$ cat src/rtl/alu_share_arb_pkg.sv
// -----------------------------------------------------------------------------
// alu_share_arb_pkg
// Shared constants for the ALU and the two-port ALU arbiter:
//   - ALU operand width and opcode width
//   - ALUOp opcode encoding (ALU_NOP .. ALU_LUI)
//   - requester count and the round-robin starting pointer
//   - aluReq_t, one ALU operation (operands plus opcode) as a packed bundle
// No ports; imported with "import alu_share_arb_pkg::*;".
// -----------------------------------------------------------------------------
package alu_share_arb_pkg;

  localparam int ALU_WIDTH = 32;
  localparam int ALU_OPW   = 4;

  localparam logic [ALU_OPW-1:0] ALU_NOP  = 4'h0;
  localparam logic [ALU_OPW-1:0] ALU_ADD  = 4'h1;
  localparam logic [ALU_OPW-1:0] ALU_SUB  = 4'h2;
  localparam logic [ALU_OPW-1:0] ALU_AND  = 4'h3;
  localparam logic [ALU_OPW-1:0] ALU_OR   = 4'h4;
  localparam logic [ALU_OPW-1:0] ALU_SLT  = 4'h5;
  localparam logic [ALU_OPW-1:0] ALU_SLTU = 4'h6;
  localparam logic [ALU_OPW-1:0] ALU_NOR  = 4'h7;
  localparam logic [ALU_OPW-1:0] ALU_SLL  = 4'h8;
  localparam logic [ALU_OPW-1:0] ALU_SRL  = 4'h9;
  localparam logic [ALU_OPW-1:0] ALU_LUI  = 4'hA;

  // Two requesters share the ALU. The pointer starts at requester 1 so that
  // requester 0 wins the first tie after reset.
  localparam int   NUM_REQ  = 2;
  localparam logic RR_START = 1'b1;

  typedef struct packed {
    logic [ALU_WIDTH-1:0] a;
    logic [ALU_WIDTH-1:0] b;
    logic [ALU_OPW-1:0]   op;
  } aluReq_t;

endpackage

$ cat src/rtl/alu_share_arb_alu.sv
// -----------------------------------------------------------------------------
// alu
// Purely combinational ALU used by the multi-cycle controller.
// Ports:
//   i_a      operand A (also the shift amount for SLL/SRL)
//   i_b      operand B (the value shifted by SLL/SRL/LUI)
//   i_aluOp  ALUOp opcode
//   o_c      result
//   o_zero   high when the result is zero
// Unknown opcodes (and NOP) pass operand A through unchanged.
// -----------------------------------------------------------------------------
module alu
  import alu_share_arb_pkg::*;
(
  input  logic [ALU_WIDTH-1:0] i_a,
  input  logic [ALU_WIDTH-1:0] i_b,
  input  logic [ALU_OPW-1:0]   i_aluOp,
  output logic [ALU_WIDTH-1:0] o_c,
  output logic                 o_zero
);

  logic [ALU_WIDTH-1:0] w_result;
  logic                 w_slt;
  logic                 w_sltu;

  assign w_slt  = $signed(i_a) < $signed(i_b);
  assign w_sltu = i_a < i_b;

  // Opcode decode. The shift ops move B by the low five bits of A, which
  // matches how the controller feeds shamt through the A operand.
  always_comb begin
    w_result = i_a;
    case (i_aluOp)
      ALU_NOP:  w_result = i_a;
      ALU_ADD:  w_result = i_a + i_b;
      ALU_SUB:  w_result = i_a - i_b;
      ALU_AND:  w_result = i_a & i_b;
      ALU_OR:   w_result = i_a | i_b;
      ALU_SLT:  w_result = {{(ALU_WIDTH-1){1'b0}}, w_slt};
      ALU_SLTU: w_result = {{(ALU_WIDTH-1){1'b0}}, w_sltu};
      ALU_NOR:  w_result = ~(i_a | i_b);
      ALU_SLL:  w_result = i_b << i_a[4:0];
      ALU_SRL:  w_result = i_b >> i_a[4:0];
      ALU_LUI:  w_result = {i_b[15:0], 16'h0000};
      default:  w_result = i_a;
    endcase
  end

  assign o_c    = w_result;
  assign o_zero = (w_result == '0);

endmodule

$ cat src/rtl/alu_share_arb.sv
// -----------------------------------------------------------------------------
// alu_share_arb
// Shares one combinational ALU between two requesters with round-robin
// arbitration. Each requester has a valid/ready operation port and a
// one-entry registered response slot with its own valid/ready handshake.
// Ports:
//   clk, rstn                    clock, synchronous active-low reset
//   reqN_valid / reqN_ready      operation handshake for requester N
//   reqN_a, reqN_b, reqN_op      operands and ALU opcode
//   rspN_valid / rspN_ready      response slot handshake for requester N
//   rspN_c, rspN_zero            captured ALU result and zero flag
//   last_grant                   index of the most recent grant (debug)
// -----------------------------------------------------------------------------
module alu_share_arb
  import alu_share_arb_pkg::*;
#(
  parameter int WIDTH = 32,
  parameter int OPW   = 4
) (
  input  logic             clk,
  input  logic             rstn,

  input  logic             req0_valid,
  output logic             req0_ready,
  input  logic [WIDTH-1:0] req0_a,
  input  logic [WIDTH-1:0] req0_b,
  input  logic [OPW-1:0]   req0_op,
  output logic             rsp0_valid,
  input  logic             rsp0_ready,
  output logic [WIDTH-1:0] rsp0_c,
  output logic             rsp0_zero,

  input  logic             req1_valid,
  output logic             req1_ready,
  input  logic [WIDTH-1:0] req1_a,
  input  logic [WIDTH-1:0] req1_b,
  input  logic [OPW-1:0]   req1_op,
  output logic             rsp1_valid,
  input  logic             rsp1_ready,
  output logic [WIDTH-1:0] rsp1_c,
  output logic             rsp1_zero,

  output logic             last_grant
);

  if (WIDTH != ALU_WIDTH) begin : g_badWidth
    $error("alu_share_arb: WIDTH must be 32 to match the ALU");
  end
  if (OPW != ALU_OPW) begin : g_badOpw
    $error("alu_share_arb: OPW must match the ALUOp encoding width");
  end
  if (NUM_REQ != 2) begin : g_badReqCount
    $error("alu_share_arb: arbiter is built for exactly two requesters");
  end

  logic             r_rsp0Valid;
  logic [WIDTH-1:0] r_rsp0C;
  logic             r_rsp0Zero;
  logic             r_rsp1Valid;
  logic [WIDTH-1:0] r_rsp1C;
  logic             r_rsp1Zero;
  logic             r_lastGrant;

  logic             w_elig0;
  logic             w_elig1;
  logic             w_grant0;
  logic             w_grant1;
  aluReq_t          w_req0;
  aluReq_t          w_req1;
  aluReq_t          w_aluReq;
  logic [WIDTH-1:0] w_aluC;
  logic             w_aluZero;

  // A requester is eligible when it has an operation and its slot is either
  // empty or being drained this very cycle. Gating with rstn keeps both ready
  // outputs low during reset so no handshake can complete in that cycle.
  assign w_elig0 = rstn & req0_valid & (~r_rsp0Valid | rsp0_ready);
  assign w_elig1 = rstn & req1_valid & (~r_rsp1Valid | rsp1_ready);

  // On a tie the requester that did not win last time is granted; otherwise
  // the lone eligible requester wins. At most one grant is ever high.
  assign w_grant0 = w_elig0 & (~w_elig1 | r_lastGrant);
  assign w_grant1 = w_elig1 & (~w_elig0 | ~r_lastGrant);

  assign req0_ready = w_grant0;
  assign req1_ready = w_grant1;

  assign w_req0 = {req0_a, req0_b, req0_op};
  assign w_req1 = {req1_a, req1_b, req1_op};

  // Operand mux into the shared ALU. With no grant the requester 0 operands
  // are presented; that result is never captured.
  always_comb begin
    w_aluReq = w_req0;
    if (w_grant1) begin
      w_aluReq = w_req1;
    end
  end

  alu u_alu (
    .i_a     (w_aluReq.a),
    .i_b     (w_aluReq.b),
    .i_aluOp (w_aluReq.op),
    .o_c     (w_aluC),
    .o_zero  (w_aluZero)
  );

  // Requester 0 response slot. A capture takes priority over a drain, so a
  // slot that is drained and refilled in the same cycle stays valid with the
  // new result. A plain drain only clears valid; the data keeps its value.
  always_ff @(posedge clk) begin
    if (!rstn) begin
      r_rsp0Valid <= 1'b0;
      r_rsp0C     <= '0;
      r_rsp0Zero  <= 1'b0;
    end else if (w_grant0) begin
      r_rsp0Valid <= 1'b1;
      r_rsp0C     <= w_aluC;
      r_rsp0Zero  <= w_aluZero;
    end else if (rsp0_ready) begin
      r_rsp0Valid <= 1'b0;
    end
  end

  // Requester 1 response slot, same behaviour as slot 0.
  always_ff @(posedge clk) begin
    if (!rstn) begin
      r_rsp1Valid <= 1'b0;
      r_rsp1C     <= '0;
      r_rsp1Zero  <= 1'b0;
    end else if (w_grant1) begin
      r_rsp1Valid <= 1'b1;
      r_rsp1C     <= w_aluC;
      r_rsp1Zero  <= w_aluZero;
    end else if (rsp1_ready) begin
      r_rsp1Valid <= 1'b0;
    end
  end

  // Fairness pointer: remembers the last winner and only moves on a grant,
  // so idle cycles do not disturb who wins the next tie.
  always_ff @(posedge clk) begin
    if (!rstn) begin
      r_lastGrant <= RR_START;
    end else if (w_grant0) begin
      r_lastGrant <= 1'b0;
    end else if (w_grant1) begin
      r_lastGrant <= 1'b1;
    end
  end

  assign rsp0_valid = r_rsp0Valid;
  assign rsp0_c     = r_rsp0C;
  assign rsp0_zero  = r_rsp0Zero;
  assign rsp1_valid = r_rsp1Valid;
  assign rsp1_c     = r_rsp1C;
  assign rsp1_zero  = r_rsp1Zero;
  assign last_grant = r_lastGrant;

endmodule

$ cat config.mk
export PLATFORM = asap7
export DESIGN_NAME = alu_share_arb
export DESIGN_NICKNAME = d
export VERILOG_FILES = /design/src/rtl/alu_share_arb_pkg.sv /design/src/rtl/alu_share_arb_alu.sv /design/src/rtl/alu_share_arb.sv
export SDC_FILE = /design/constraint.sdc
export NUM_CORES = 1
export LEC_CHECK = 0
export BUFFER_PORTS_ARGS = -buffer_cell BUFx3_ASAP7_75t_R
export CAP_MARGIN = 5
export CORE_AREA = 1 1 24.6 24.8
export CORNER = BC
export DETAILED_ROUTE_END_ITERATION = 16
export DIE_AREA = 0 0 25.6 25.8
export PLACE_DENSITY = 0.72
export SYNTH_ARGS = -nofsm -noshare
export SYNTH_HDL_FRONTEND = slang
export SYNTH_SLANG_ARGS = --single-unit
$ cat constraint.sdc
# times in ps, capacitances in fF
create_clock -name clk -period 920 [get_ports clk]
set_input_delay 0 -clock clk [delete_from_list [all_inputs] [get_ports clk]]
set_output_delay 0 -clock clk [all_outputs]
set_load 2 [all_outputs]
# Word-level counts from Yosys, hierarchy flattened
# Index checks and enable logic that the tools add are counted.
[totals] reg_bits=69 out_inout_bits=71 in_bits=142 wordCells=53
[classes] n_addsub=2 n_mux=8 n_reduce_logical=4 n_bitwise=18 shifts=2 eq_ne=10 n_lt_le_gt_ge=2
[ops] cell="one-hot mux 32 bit (10 select lines)" n=1
[ops] cell="2-to-1 mux 68 bit" n=1
[ops] cell="less-than comparator 32 bit" n=2
[ops] cell="adder 32 bit" n=1
[ops] cell="AND 32 bit" n=1
[ops] cell="zero test 32 bit" n=1
[ops] cell="inverter 32 bit" n=1
[ops] cell="bitwise OR 32 bit" n=1
[ops] cell="left shift 32 x 5 -> 32 bit" n=1
[ops] cell=">> shifter 32 x 5 -> 32 bit" n=1
[ops] cell="subtractor 32 bit" n=1
[ops] cell="equality test 4 x 3 -> 1 bit (second input constant)" n=4
[ops] cell="equality test 4 bit (second input constant)" n=3
[ops] cell="equality test 4 x 2 -> 1 bit (second input constant)" n=2
[ops] cell="AND 1 bit" n=6
[ops] cell="2-to-1 mux 1 bit" n=6
[ops] cell="nonzero test 2 bit" n=3
[ops] cell="inverter 1 bit" n=5
[ops] cell="equality test 4 x 1 -> 1 bit (second input constant)" n=1
[ops] cell="bitwise OR 1 bit" n=4

# Depth between registers and ports, before layout
# Gate-level depths: netlist (run 1).
[logic_depth] word_depth=11 ltp_mapped=20 depth_no_buf=16

# Modules after synthesis
# A second synthesis (run 1) with hierarchy kept.
[unflattened] cells_unflattened=2060 hier_area_um2=220.041
[by_module_without_submodules] mod="alu" cells_per_inst=1602 n_inst=1 area_per_inst_um2=167.728 seq_area_each_um2=0.000
[by_module_without_submodules] mod="alu_share_arb" cells_per_inst=458 n_inst=1 area_per_inst_um2=52.313 seq_area_each_um2=20.120

# Worst setup path after synthesis (run 1)
# No wires, ideal clock.
[synth_path] kind="register to register" startpoint="register r_rsp0Valid, in the netlist rsp0_valid" endpoint="register r_rsp0Zero, in the netlist rsp0_zero" period_less_slack_ps=522.8 t_required_ps=904.8 stages_incl_launch_ff=21 t_arrival_ps=507.7 path_buffers=4 setup_ps=15.2 path_slack_ps=397.2 path_cell_list="DFFHQNx1 OA211x2 AO221x1 BUFx6f AOI22x1 INVx2 BUFx2 BUFx2 BUFx2 FAx1 INVx1 MAJx2 AND3x2 OR5x1 AND5x1 AND3x1 AND5x1 AND5x1 AND5x1 AND5x1 AO31x2"
[synth_between] elab_chain_len=11 word_cells_on_any_way=29 cone_classes="2 x add/sub; 2 x order compare; 10 x eq/ne; 2 x shift; 2 x mux; 10 x bitwise; 1 x reduce/logical"
[synth_lines] item="from (decl)" line="alu_share_arb.sv:56" source="logic r_rsp0Valid;"
[synth_lines] item="from (signal assigned)" line="alu_share_arb.sv:113" source="r_rsp0Valid <= 1'b0;"
[synth_lines] item="from (signal assigned)" line="alu_share_arb.sv:117" source="r_rsp0Valid <= 1'b1;"
[synth_lines] item="from (signal assigned)" line="alu_share_arb.sv:121" source="r_rsp0Valid <= 1'b0;"
[synth_lines] item="inverter 1 bit *" line="alu_share_arb.sv:77" source="assign w_elig0 = rstn & req0_valid & (~r_rsp0Valid | rsp0_ready);"
[synth_lines] item="bitwise OR 1 bit *" line="alu_share_arb.sv:77"
[synth_lines] item="AND 1 bit *" line="alu_share_arb.sv:77"
[synth_lines] item="branches (longest 8 deep; another with subtractor 32 bit)"
[synth_lines] item="to (signal assigned)" line="alu_share_arb.sv:119" source="r_rsp0Zero <= w_aluZero;"
[synth_lines] item="to (decl)" line="alu_share_arb.sv:58" source="logic r_rsp0Zero;"
# Every way passes the cells marked *.
# A chain may end at the register's enable or synchronous reset.

# Final worst setup path (run 1)
# Ends and elaborated chain as after synthesis.

==> results of run 1 <==
[timing repair]
action | in CTS | in global routing
gates resized for setup | 0 | 0
hold endpoints to repair | 2 | 0
setup endpoints to repair | 0 | 0
hold buffers | 4 | 0
[critical path, stage by stage, from the launching register on]
cell      delay [ps]
DFFHQNx1          43
OA211x2           51
AO221x2           73
AOI22x1           33
BUFx6f            33
INVx2             70
BUFx6f            39
MAJx2             43
AOI22x1           22
AO21x1            18
AND5x1            34
AND3x1            20
AND5x1            32
AND5x1            33
AND5x1            31
AND5x1            35
AO31x2            17
[cell usage after synthesis, drive strengths merged, types with 66 or more instances]
cell and instances:
AND2 250, AND3 194, AO21 244, AO221 68, BUF 212, DFFHQN 69
INV 162, NAND2 220, OA21 104, OA211 130, OAI21 66, OR2 74
OR3 168, XNOR2 84
[kinds of logic (layout without fill, tap and decap cells)]
family          count (synthesis)  in the layout  share of synthesized area
fa+ha+maj                      31             31                    0.01500
buf+inv                       374            412                    0.08377
simple gates                 1096           1096                     0.3633
compound gates                927            927                     0.4040
flops                          69             69                    0.07289
xor+xnor                      105            105                    0.06106
[final timing paths]
path | slack (ps) | endpoint | depth (start not counted)
setup / recovery | 179 | rsp0_zero | 16
hold / removal | 1 | rsp1_valid | 5
setup reg to reg | 179 | rsp0_zero | 16
hold reg to reg | 44 | rsp1_c[20] | 2
[cell type report]
cell class / count / share of cell area
multi-input combinational: 2159 / 0.8057
timing repair buffer: 234 / 0.07204
sequential: 69 / 0.06962
inverter: 162 / 0.02472
tap: 174 / 0.01756
clock buffer: 12 / 0.008172
clock inverter: 4 / 0.002169
[power by group through the flow]
stage               logic [uW]  registers (uW)  clock network, uW
floorplan                  555             136                  0
global placement           673             136                  0
detailed placement         678             136                  0
CTS                        680             133                121
global route               709             133                125
finish                     700             133                122
[registers in the layout, summed over array words and instances, names as in the netlist]
| signal | flops |
|---|---|
| rsp0_zero | 1 |
| rsp0_valid | 1 |
| last_grant | 1 |
| rsp0_c | 32 |
| rsp1_c | 32 |
| rsp1_valid | 1 |
| rsp1_zero | 1 |
[metal layers]
layer	vias to the layer above	track usage	routed length, um
M1	9713	-	-
M3	3892	0.3461	4715
M6	2	0.007474	61
M5	41	0.07885	785
M4	621	0.08552	2231
M2	14760	0.3916	2912
M7	-	0.001515	9
[through the flow]
step | area, um^2 | hold WS, ps | std cells | util
final | 289.0 | 1.487 | 2814 | 0.5226
after global routing | 289.0 | 0.9686 | 2814 | 0.5226
after CTS | 289.0 | 0.5318 | 2814 | 0.5226
after detailed placement | 285.7 | 20.56 | 2794 | 0.5167
after global placement | 285.7 | 21.48 | 2794 | 0.5167
after floorplan | 276.0 | 7.516 | 2602 | -
==> impl_metrics.csv, run 1 <==
group,metric,value,unit
placed_design,detailed_place_hpwl,8.554,mm
floorplan,die_x,25.60,um
route,route.vias.total,29030,
critical_path,r2r_start,"rsp0_valid",
synth,syn_inst,2602,
critical_path,crit_arrival,775,ps
global_routing,grt_pass1_wl,14.89,mm
synth,ys_seq_area_frac,0.07289,
route,drc,0,
floorplan,core,553.0,um^2
pwr,vdd_drop_max,1.440,mV
timing,rsz0062_at_grt,"no",
finish,layout-drive-gt1-share,0.3841,
clock_tree,root_buffer,"BUFx8",
pwr,intPower,511.1,uW
finish,layout.nets,2778,
pwr,switching_share,0.4646,
pwr,powerDensity,3304,mW/mm^2
synth,ys.flop_type,"DFFHQNx1",
clock_tree,htreeDepth,3,
finish,final_common_cell,"AND2x2",
synth,yosysUniqueCellTypes,48,
finish,multiInputGateArea,232.9,um^2
flow_run,maxCapViolations,0,
clock_tree,postCtsSetupRepairBufs,0,
finish,area_delta_synth_final,4.701,%
synth,postSynthAreaPerCell,0.1061,um^2
floorplan,die_h,25.80,um
worst_hold_path,min-delay-start,"rsp1_ready",
route,ant_nets,0,
finish,diodes,0,
floorplan,initial_core_util,0.4991,
route,via_per_inst,10.32,
critical_path,cp_max_fo,79,
pwr,leakage,0.1992,uW
pwr,p_clk_frac,0.127,
clock_tree,clock_sinks,69,
synth,synth_top_area_cell,"AND2x2",
clock_tree,clock_latency,40,ps
global_routing,grt_max_degree,120,
timing,maxSlewViolCount,0,
critical_path,critPathLaunchType,"flop",
synth,syn_area,276.0,um^2
placed_design,dp_slack,209.0,ps
pwr,p_switching,443.6,uW
route,avgRoutedWirePerCell,3.808,um
synth,synthArstFlopShare,0,
finish,seq_area,20.12,um^2
synth,synthTopCellsByArea,"AND2x2, AO21x1, DFFHQNx1",
critical_path,cp-end-kind,"flop",
critical_path,crit_start,"rsp0_valid",
timing,worstMarginPinSlew,310.7,ps
timing,timing.final.crit_share,0.8052,
timing,finClkSkew,2.256,ps
synth,yosysTopAreaCellShare,0.07891,
floorplan,die_area,660.5,um^2
synth,yosysWarnings,1,
critical_path,cp.required,954,ps
floorplan,num_rows,87,
status,outcome,"finished, final reports clean",
finish,mostFrequentLayoutCells,"AND2x2, AO21x1, BUFx3",
route,wirelength,10.72,mm
placed_design,gp_congestion,0.7589,
placed_design,io_buffers,212,
critical_path,critPathKind,"reg2reg",
pwr,power,955.0,uW
timing,slew_headroom,0.02918,
timing,finalSetupViolCount,0,
clock_tree,clock_path_buffers,2,
global_routing,grt_pass1_vias,23950,
global_routing,overflow,0,
clock_tree,clk_pin_slew_worst_paths,13,ps
pwr,combPwrFrac,0.733,
global_routing,track_usage,0.1846,
pwr,pwr-share-seq,0.139,
timing,fin_setup_tns,0,ps
worst_hold_path,hold_path_class,"in2reg",
timing,timing.fmax,1.350,GHz
floorplan,ios,213,
clock_tree,cts_tree,"done",
route,drtPass1Iterations,6,
timing,timing_hold_violations_final,0,
route,drtIter0Drc,1239,
finish,nFillCells,2923,
timing,setup_ws,179.2,ps
synth,synth_nets,2745,
synth,ys_seq_elements,69,
timing,layout_min_cycle_time,740.8,ps
clock_tree,cts_buffers,9,
Note: power is estimated with default switching activity, not from simulation.
==> run 2: changes to the inputs <==
--- a/config.mk
+++ b/config.mk
@@ -5,12 +5,13 @@
 export SDC_FILE = /design/constraint.sdc
 export NUM_CORES = 1
 export LEC_CHECK = 0
+export ABC_AREA = 1
 export BUFFER_PORTS_ARGS = -buffer_cell BUFx3_ASAP7_75t_R
 export CAP_MARGIN = 5
-export CORE_AREA = 1 1 24.6 24.8
+export CORE_AREA = 1 1 24.2 24.4
 export CORNER = BC
 export DETAILED_ROUTE_END_ITERATION = 16
-export DIE_AREA = 0 0 25.6 25.8
+export DIE_AREA = 0 0 25.2 25.4
 export PLACE_DENSITY = 0.72
 export SYNTH_ARGS = -nofsm -noshare
 export SYNTH_HDL_FRONTEND = slang
==> constraint.sdc (replaced) <==
# times in ps, capacitances in fF
create_clock -name clk -period 695 [get_ports clk]
set_input_delay 0 -clock clk [delete_from_list [all_inputs] [get_ports clk]]
set_output_delay 0 -clock clk [all_outputs]
set_load 2 [all_outputs]
==> run 2 against run 1 <==
  * Synthesized cell count grew 3.0%
  * Register-to-register slack lost 95 ps
  * Fmax grew 21%
  * Critical endpoint unchanged
  * Largest cell class unchanged
  * Largest power group unchanged
==> impl_metrics.csv, run 2 <==
group,metric,value,unit
floorplan,initial_core_util,0.4958,
placed_design,gp_congestion,0.7213,
route,avgRoutedWirePerCell,2.974,um
placed_design,detailed_place_hpwl,7.610,mm
synth,syn_inst,2680,
finish,nFillCells,2909,
timing,timing_hold_violations_final,0,
route,wirelength,8.923,mm
synth,synth_common_cells,"NAND2x1, NOR2x1, INVx1, OAI21x1, AOI21x1",
critical_path,cp.required,721,ps
finish,final_common_cell,"NAND2x1",
critical_path,cp-end-kind,"flop",
pwr,vdd_drop_max,2.216,mV
global_routing,overflow,0,
placed_design,dp_slack,106.3,ps
synth,syn_area,266.7,um^2
clock_tree,post_cts_resized,0,
timing,worstMarginPinSlew,214.4,ps
critical_path,cpPeakStageDelay,73,ps
synth,synthTopCellsByArea,"NAND2x1, OAI21x1, AOI21x1",
route,route.vias.total,24430,
synth,yosysWarnings,1,
global_routing,grt_max_degree,68,
floorplan,die_area,640.1,um^2
route,via_per_inst,8.143,
synth,synth_nets,2823,
critical_path,crit_path_top_delay_cell,"OAI21x1",
timing,maxSlewViolCount,0,
pwr,p_clk_frac,0.100,
finish,seq_area,20.12,um^2
timing,rsz0062_at_grt,"no",
route,drc,0,
critical_path,critPathLaunchType,"flop",
clock_tree,clk_pin_slew_worst_paths,12,ps
route,ant_nets,0,
critical_path,worst-path-buf-inv,2,
timing,slew_headroom,0.3299,
route,drtIter0Drc,424,
synth,ys.flop_type,"DFFHQNx1",
clock_tree,clock_path_buffers,2,
pwr,p_switching,755.0,uW
critical_path,crit_chain,"NOR2x1 -> NOR2x1 -> NAND2x2 -> NAND2x2 -> BUFx3 -> OAI21x1 -> BUFx6f -> AOI21x1 -> NOR2x1 -> NOR2x1 -> OAI21x1 -> NOR2x1 -> NOR2x1 -> NAND3x1 -> NOR3x1 -> NAND2x1 -> NOR2x1 -> NAND2x1 -> NOR2x1 -> NAND3x1 -> AOI21x1",
finish,layout-drive-gt1-share,0.1839,
route,drt-m2-wl,2.828,mm
synth,yosysTopAreaCellShare,0.1745,
route,dr_wl_m3,4.073,mm
clock_tree,clock_sinks,69,
pwr,power,1340,uW
timing,layout_min_cycle_time,611.1,ps
finish,layout.nets,2966,
floorplan,die_x,25.20,um
pwr,combPwrFrac,0.766,
synth,postSynthAreaPerCell,0.09951,um^2
pwr,intPower,584.7,uW
floorplan,num_rows,86,
clock_tree,cts_buffers,9,
worst_hold_path,hold_path_class,"in2reg",
finish,diodes,0,
worst_hold_path,min-delay-start,"rstn",
placed_design,io_buffers,212,
critical_path,crit_path_frequent_cell,"NOR2x1",
timing,timing.fmax,1.636,GHz
global_routing,track_usage,0.1629,
status,outcome,"finished, final reports clean",
finish,area_delta_synth_final,7.523,%
pwr,powerDensity,4673,mW/mm^2
floorplan,core,537.9,um^2
timing,whs,6.937,ps
global_routing,grt_pass1_wl,12.85,mm
synth,yosysUniqueCellTypes,35,
timing,setup_ws,83.88,ps
pwr,leakage,0.1768,uW
pwr,switching_share,0.5635,
critical_path,crit_arrival,637,ps
clock_tree,cts_hold_buf,6,
finish,mostFrequentLayoutCells,"NAND2x1, NOR2x1, INVx1",
finish,multiInputGateArea,220.8,um^2
clock_tree,htreeDepth,3,
synth,ys_seq_elements,69,
floorplan,die_h,25.40,um
route,drtPass1Iterations,4,
pwr,pwr-share-seq,0.133,
floorplan,ios,213,
synth,synthArstFlopShare,0,
critical_path,crit_start,"rsp0_valid",
timing,fin_setup_tns,0,ps
global_routing,grt_pass1_vias,21530,
clock_tree,cts_tree,"done",
synth,ys_seq_area_frac,0.07545,
finish,fin_cells,3000,
critical_path,cp_max_fo,34,
timing,finalSetupViolCount,0,
timing,timing.final.crit_share,0.8793,
critical_path,r2r_start,"rsp0_valid",
clock_tree,postCtsSetupRepairBufs,0,
critical_path,path_delay_family,"simple AND/OR/NAND/NOR gates",
route,wl_m4,1.596,mm
synth,yosysMostFrequentCell,"NAND2x1",
placed_design,dp_cells,2978,
flow_run,maxCapViolations,0,
clock_tree,clock_latency,40,ps
synth,synth_top_area_cell,"NAND2x1",
timing,finClkSkew,2.267,ps
clock_tree,root_buffer,"BUFx8",
critical_path,critPathKind,"reg2reg",
## run 2: changes by cell type after synthesis, sizes merged, moves of 58 or more
cell | before | now
AND2 | 250 | 60
AND3 | 194 | 22
AO21 | 244 | 95
AO221 | 68 | 0
AOI21 | 59 | 323
BUF | 212 | 110
INV | 162 | 386
NAND2 | 220 | 538
NOR2 | 60 | 387
OA211 | 130 | 1
OAI21 | 66 | 365
OR2 | 74 | 16
OR3 | 168 | 7
XNOR2 | 84 | 25
## run 2: layout make-up
type / instances / area share
tap: 172 / 0.01749
sequential: 69 / 0.07017
inverter: 386 / 0.05934
clock buffer: 11 / 0.006712
multi-input combinational: 2115 / 0.7702
timing repair buffer: 242 / 0.07474
clock inverter: 5 / 0.001373
## run 2: cells by family (layout without fill, tap and decap cells)
| logic type | count (synthesis) | count (layout) | share of synthesized area |
|---|---|---|---|
| buf+inv | 496 | 644 | 0.09710 |
| flops | 69 | 69 | 0.07545 |
| compound gates | 925 | 925 | 0.3924 |
| fa+ha+maj | 4 | 4 | 0.002242 |
| simple gates | 1120 | 1120 | 0.3931 |
| xor+xnor | 66 | 66 | 0.03969 |
## run 2: layer usage
metal | vias to the layer above | GRT usage | part of all wire
M1 | 8960 | - | -
M2 | 12870 | 0.3506 | 0.32
M3 | 2340 | 0.3172 | 0.46
M4 | 248 | 0.07965 | 0.18
M5 | 11 | 0.04761 | 0.046
M6 | 0 | 0 | 0.0010
M7 | - | 0 | 0
## run 2: power groups by stage
stage	registers, uW	clock network [uW]	logic, uW
after floorplan	182	0	831
after global placement	183	0	998
after detailed placement	183	0	1010
after CTS	179	135	1010
after global routing	179	139	1050
final	179	134	1030
## run 2: worst register-to-register path, stage delays in order, from the launching register on
cell and delay, ps:
DFFHQNx1 40, NOR2x1 18, NOR2x1 17, NAND2x2 40
NAND2x2 92, BUFx3 50, OAI21x1 78, BUFx6f 47
AOI21x1 42, NOR2x1 15, NOR2x1 16, OAI21x1 23
NOR2x1 12, NOR2x1 16, NAND3x1 11, NOR3x1 19
NAND2x1 11, NOR2x1 10, NAND2x1 9, NOR2x1 10
NAND3x1 12, AOI21x1 10
## run 2: final timing paths
kind	to	slack, ps	cells after the start
setup / recovery	rsp0_zero	84	21
hold / removal	rsp0_c[31]	7	3
setup reg to reg	rsp0_zero	84	21
hold reg to reg	rsp1_c[2]	38	1
## run 2: through the flow
step | area [um^2] | util
global route | 286.7 | 0.5331
global placement | 284.0 | 0.5279
CTS | 286.7 | 0.5331
floorplan | 266.7 | -
detailed placement | 284.0 | 0.5279
finish | 286.7 | 0.5331
==> run 3: changes to the inputs <==
--- a/config.mk
+++ b/config.mk
@@ -8,11 +8,11 @@
 export ABC_AREA = 1
 export BUFFER_PORTS_ARGS = -buffer_cell BUFx3_ASAP7_75t_R
 export CAP_MARGIN = 5
-export CORE_AREA = 1 1 24.2 24.4
+export CORE_AREA = 1 1 17.5 34
 export CORNER = BC
 export DETAILED_ROUTE_END_ITERATION = 16
-export DIE_AREA = 0 0 25.2 25.4
-export PLACE_DENSITY = 0.72
+export DIE_AREA = 0 0 18.5 35
+export PLACE_DENSITY = 0.71
 export SYNTH_ARGS = -nofsm -noshare
 export SYNTH_HDL_FRONTEND = slang
 export SYNTH_SLANG_ARGS = --single-unit
==> constraint.sdc (replaced) <==
# times in ps, capacitances in fF
create_clock -name clk -period 750 [get_ports clk]
set_input_delay 0 -clock clk [delete_from_list [all_inputs] [get_ports clk]]
set_output_delay 0 -clock clk [all_outputs]
set_load 2 [all_outputs]
==> run 3 against run 2 <==
  * Core utilization up 0.51 points
  * Design area up 0.98%
  * Global-route usage up 1.2 points
  * Sequential power down 8%
  * Count of clock-buffer cells in the layout up 3
  * Setup slack better by 50 ps
==> impl_metrics.csv, run 3 (same netlist as run 2, synthesis figures left out) <==
group,metric,value,unit
timing,fin_setup_tns,0,ps
placed_design,io_buffers,212,
global_routing,grt_pass1_vias,22810,
clock_tree,clock_latency,41,ps
route,drc,0,
critical_path,crit_path_frequent_cell,"NOR2x1",
finish,final_common_cell,"NAND2x1",
critical_path,crit_arrival,642,ps
route,via_per_inst,7.878,
pwr,vdd_drop_max,4.098,mV
timing,timing.final.crit_share,0.8211,
critical_path,critPathLaunchType,"flop",
global_routing,track_usage,0.1748,
timing,worstMarginPinSlew,221.4,ps
floorplan,die_h,35,um
timing,finalSetupViolCount,0,
global_routing,grt_pass1_wl,13.60,mm
critical_path,cpPeakStageDelay,47,ps
global_routing,overflow,0,
pwr,powerDensity,4419,mW/mm^2
finish,mostFrequentLayoutCells,"NAND2x1, NOR2x1, INVx1",
timing,layout_min_cycle_time,615.8,ps
finish,diodes,0,
placed_design,detailed_place_hpwl,8.480,mm
timing,slew_headroom,0.3083,
timing,timing_hold_violations_final,0,
floorplan,core,538.1,um^2
clock_tree,root_buffer,"BUFx8",
timing,rsz0062_at_grt,"no",
route,route.vias.total,24200,
critical_path,worst-path-buf-inv,3,
critical_path,cp.required,776,ps
timing,finClkSkew,2.719,ps
clock_tree,post_cts_resized,0,
floorplan,die_area,647.5,um^2
placed_design,gp_congestion,0.7973,
route,avgRoutedWirePerCell,3.128,um
critical_path,crit_chain,"NOR2x1 -> NOR2x2 -> INVx2 -> BUFx3 -> OAI21x1 -> OAI21x1 -> BUFx6f -> NAND2x1 -> AOI21x1 -> NOR2x1 -> NOR2x1 -> OAI21x1 -> NOR2x1 -> NOR2x1 -> NAND3x1 -> NOR3x1 -> NAND2x1 -> NOR2x1 -> NAND2x1 -> NOR2x1 -> NAND3x1 -> AOI21x1",
finish,layout-drive-gt1-share,0.1845,
global_routing,grt_max_degree,47,
clock_tree,cts_buffers,9,
floorplan,ios,213,
critical_path,critPathKind,"reg2reg",
clock_tree,postCtsSetupRepairBufs,0,
floorplan,die_x,18.50,um
clock_tree,clock_path_buffers,2,
worst_hold_path,hold_path_class,"in2reg",
finish,area_delta_synth_final,8.578,%
critical_path,path_delay_family,"simple AND/OR/NAND/NOR gates",
clock_tree,htreeDepth,3,
route,ant_nets,0,
timing,whs,4.615,ps
finish,layout.nets,2968,
clock_tree,clk_pin_slew_worst_paths,12,ps
route,wirelength,9.609,mm
route,drtIter0Drc,459,
critical_path,cp_max_fo,38,
status,outcome,"finished, final reports clean",
clock_tree,clock_sinks,69,
floorplan,initial_core_util,0.4956,
flow_run,maxCapViolations,0,
pwr,power,1279,uW
timing,timing.fmax,1.624,GHz
route,drtPass1Iterations,4,
timing,maxSlewViolCount,0,
clock_tree,cts_tree,"done",
critical_path,cp-end-kind,"flop",
critical_path,crit_path_top_delay_cell,"OAI21x1",
pwr,leakage,0.1777,uW
floorplan,num_rows,121,
run 3: changes by cell type in the layout (fill, tap and decap cells not counted):
cell	previous run	this run
BUFx4f	1	2
BUFx3	230	235
INVx3	4	1
BUFx24	0	2
BUFx6f	6	3
run 3: cell type report:
cell class              count  area, um^2
clock buffers              14       2.916
clock inverters             2      0.1750
fillers                  3091       248.5
inverters                 386       17.01
multi-input cells        2115       220.8
flip-flops and latches     69       20.12
well taps                 242       7.057
repair buffers            244       21.43
run 3: power breakdown:
group / internal, uW / leakage (uW) / total (uW) / switching (uW)
clock network: 107 / 0.00282 / 162 / 55.8
registers: 160 / 0.0112 / 165 / 5.17
logic: 311 / 0.164 / 952 / 641
run 3: metal layers:
layer	global-route usage	wire, um
M7	0.004017	26
M6	0	0
M5	0.1562	1406
M4	0.02272	790
M3	0.3967	5108
M2	0.2694	2278
run 3: timing repair:
| action | in CTS | in global routing |
|---|---|---|
| hold endpoints to repair | 2 | 0 |
| hold buffers | 6 | 0 |
| setup endpoints to repair | 0 | 0 |
run 3: worst paths after layout:
check | startpoint | end | slack (ps) | depth (start not counted)
setup reg to reg | rsp1_valid | rsp0_zero | 134 | 22
hold reg to reg | rsp1_c[3] | rsp1_c[3] | 38 | 1
setup / recovery | rsp1_valid | rsp0_zero | 134 | 22
hold / removal | rstn | rsp0_valid | 5 | 3
run 3: worst reg2reg max path, stage by stage, from the launching register on:
cell	delay [ps]
DFFHQNx1	41
NOR2x1	18
NOR2x2	40
INVx2	22
BUFx3	42
OAI21x1	65
OAI21x1	47
BUFx6f	41
NAND2x1	72
AOI21x1	17
NOR2x1	21
NOR2x1	19
OAI21x1	31
NOR2x1	14
NOR2x1	15
NAND3x1	12
NOR3x1	19
NAND2x1	11
NOR2x1	10
NAND2x1	9
NOR2x1	14
NAND3x1	13
AOI21x1	10
run 3: through the flow:
step,utilization,instance area [um^2],instances,setup slack [ps]
floorplan,-,266.7,2680,270.1
global placement,0.5316,286.0,3050,171.2
detailed placement,0.5316,286.0,3050,167.8
CTS,0.5381,289.6,3072,169.4
global route,0.5381,289.6,3072,133.9
finish,0.5381,289.6,3072,134.2
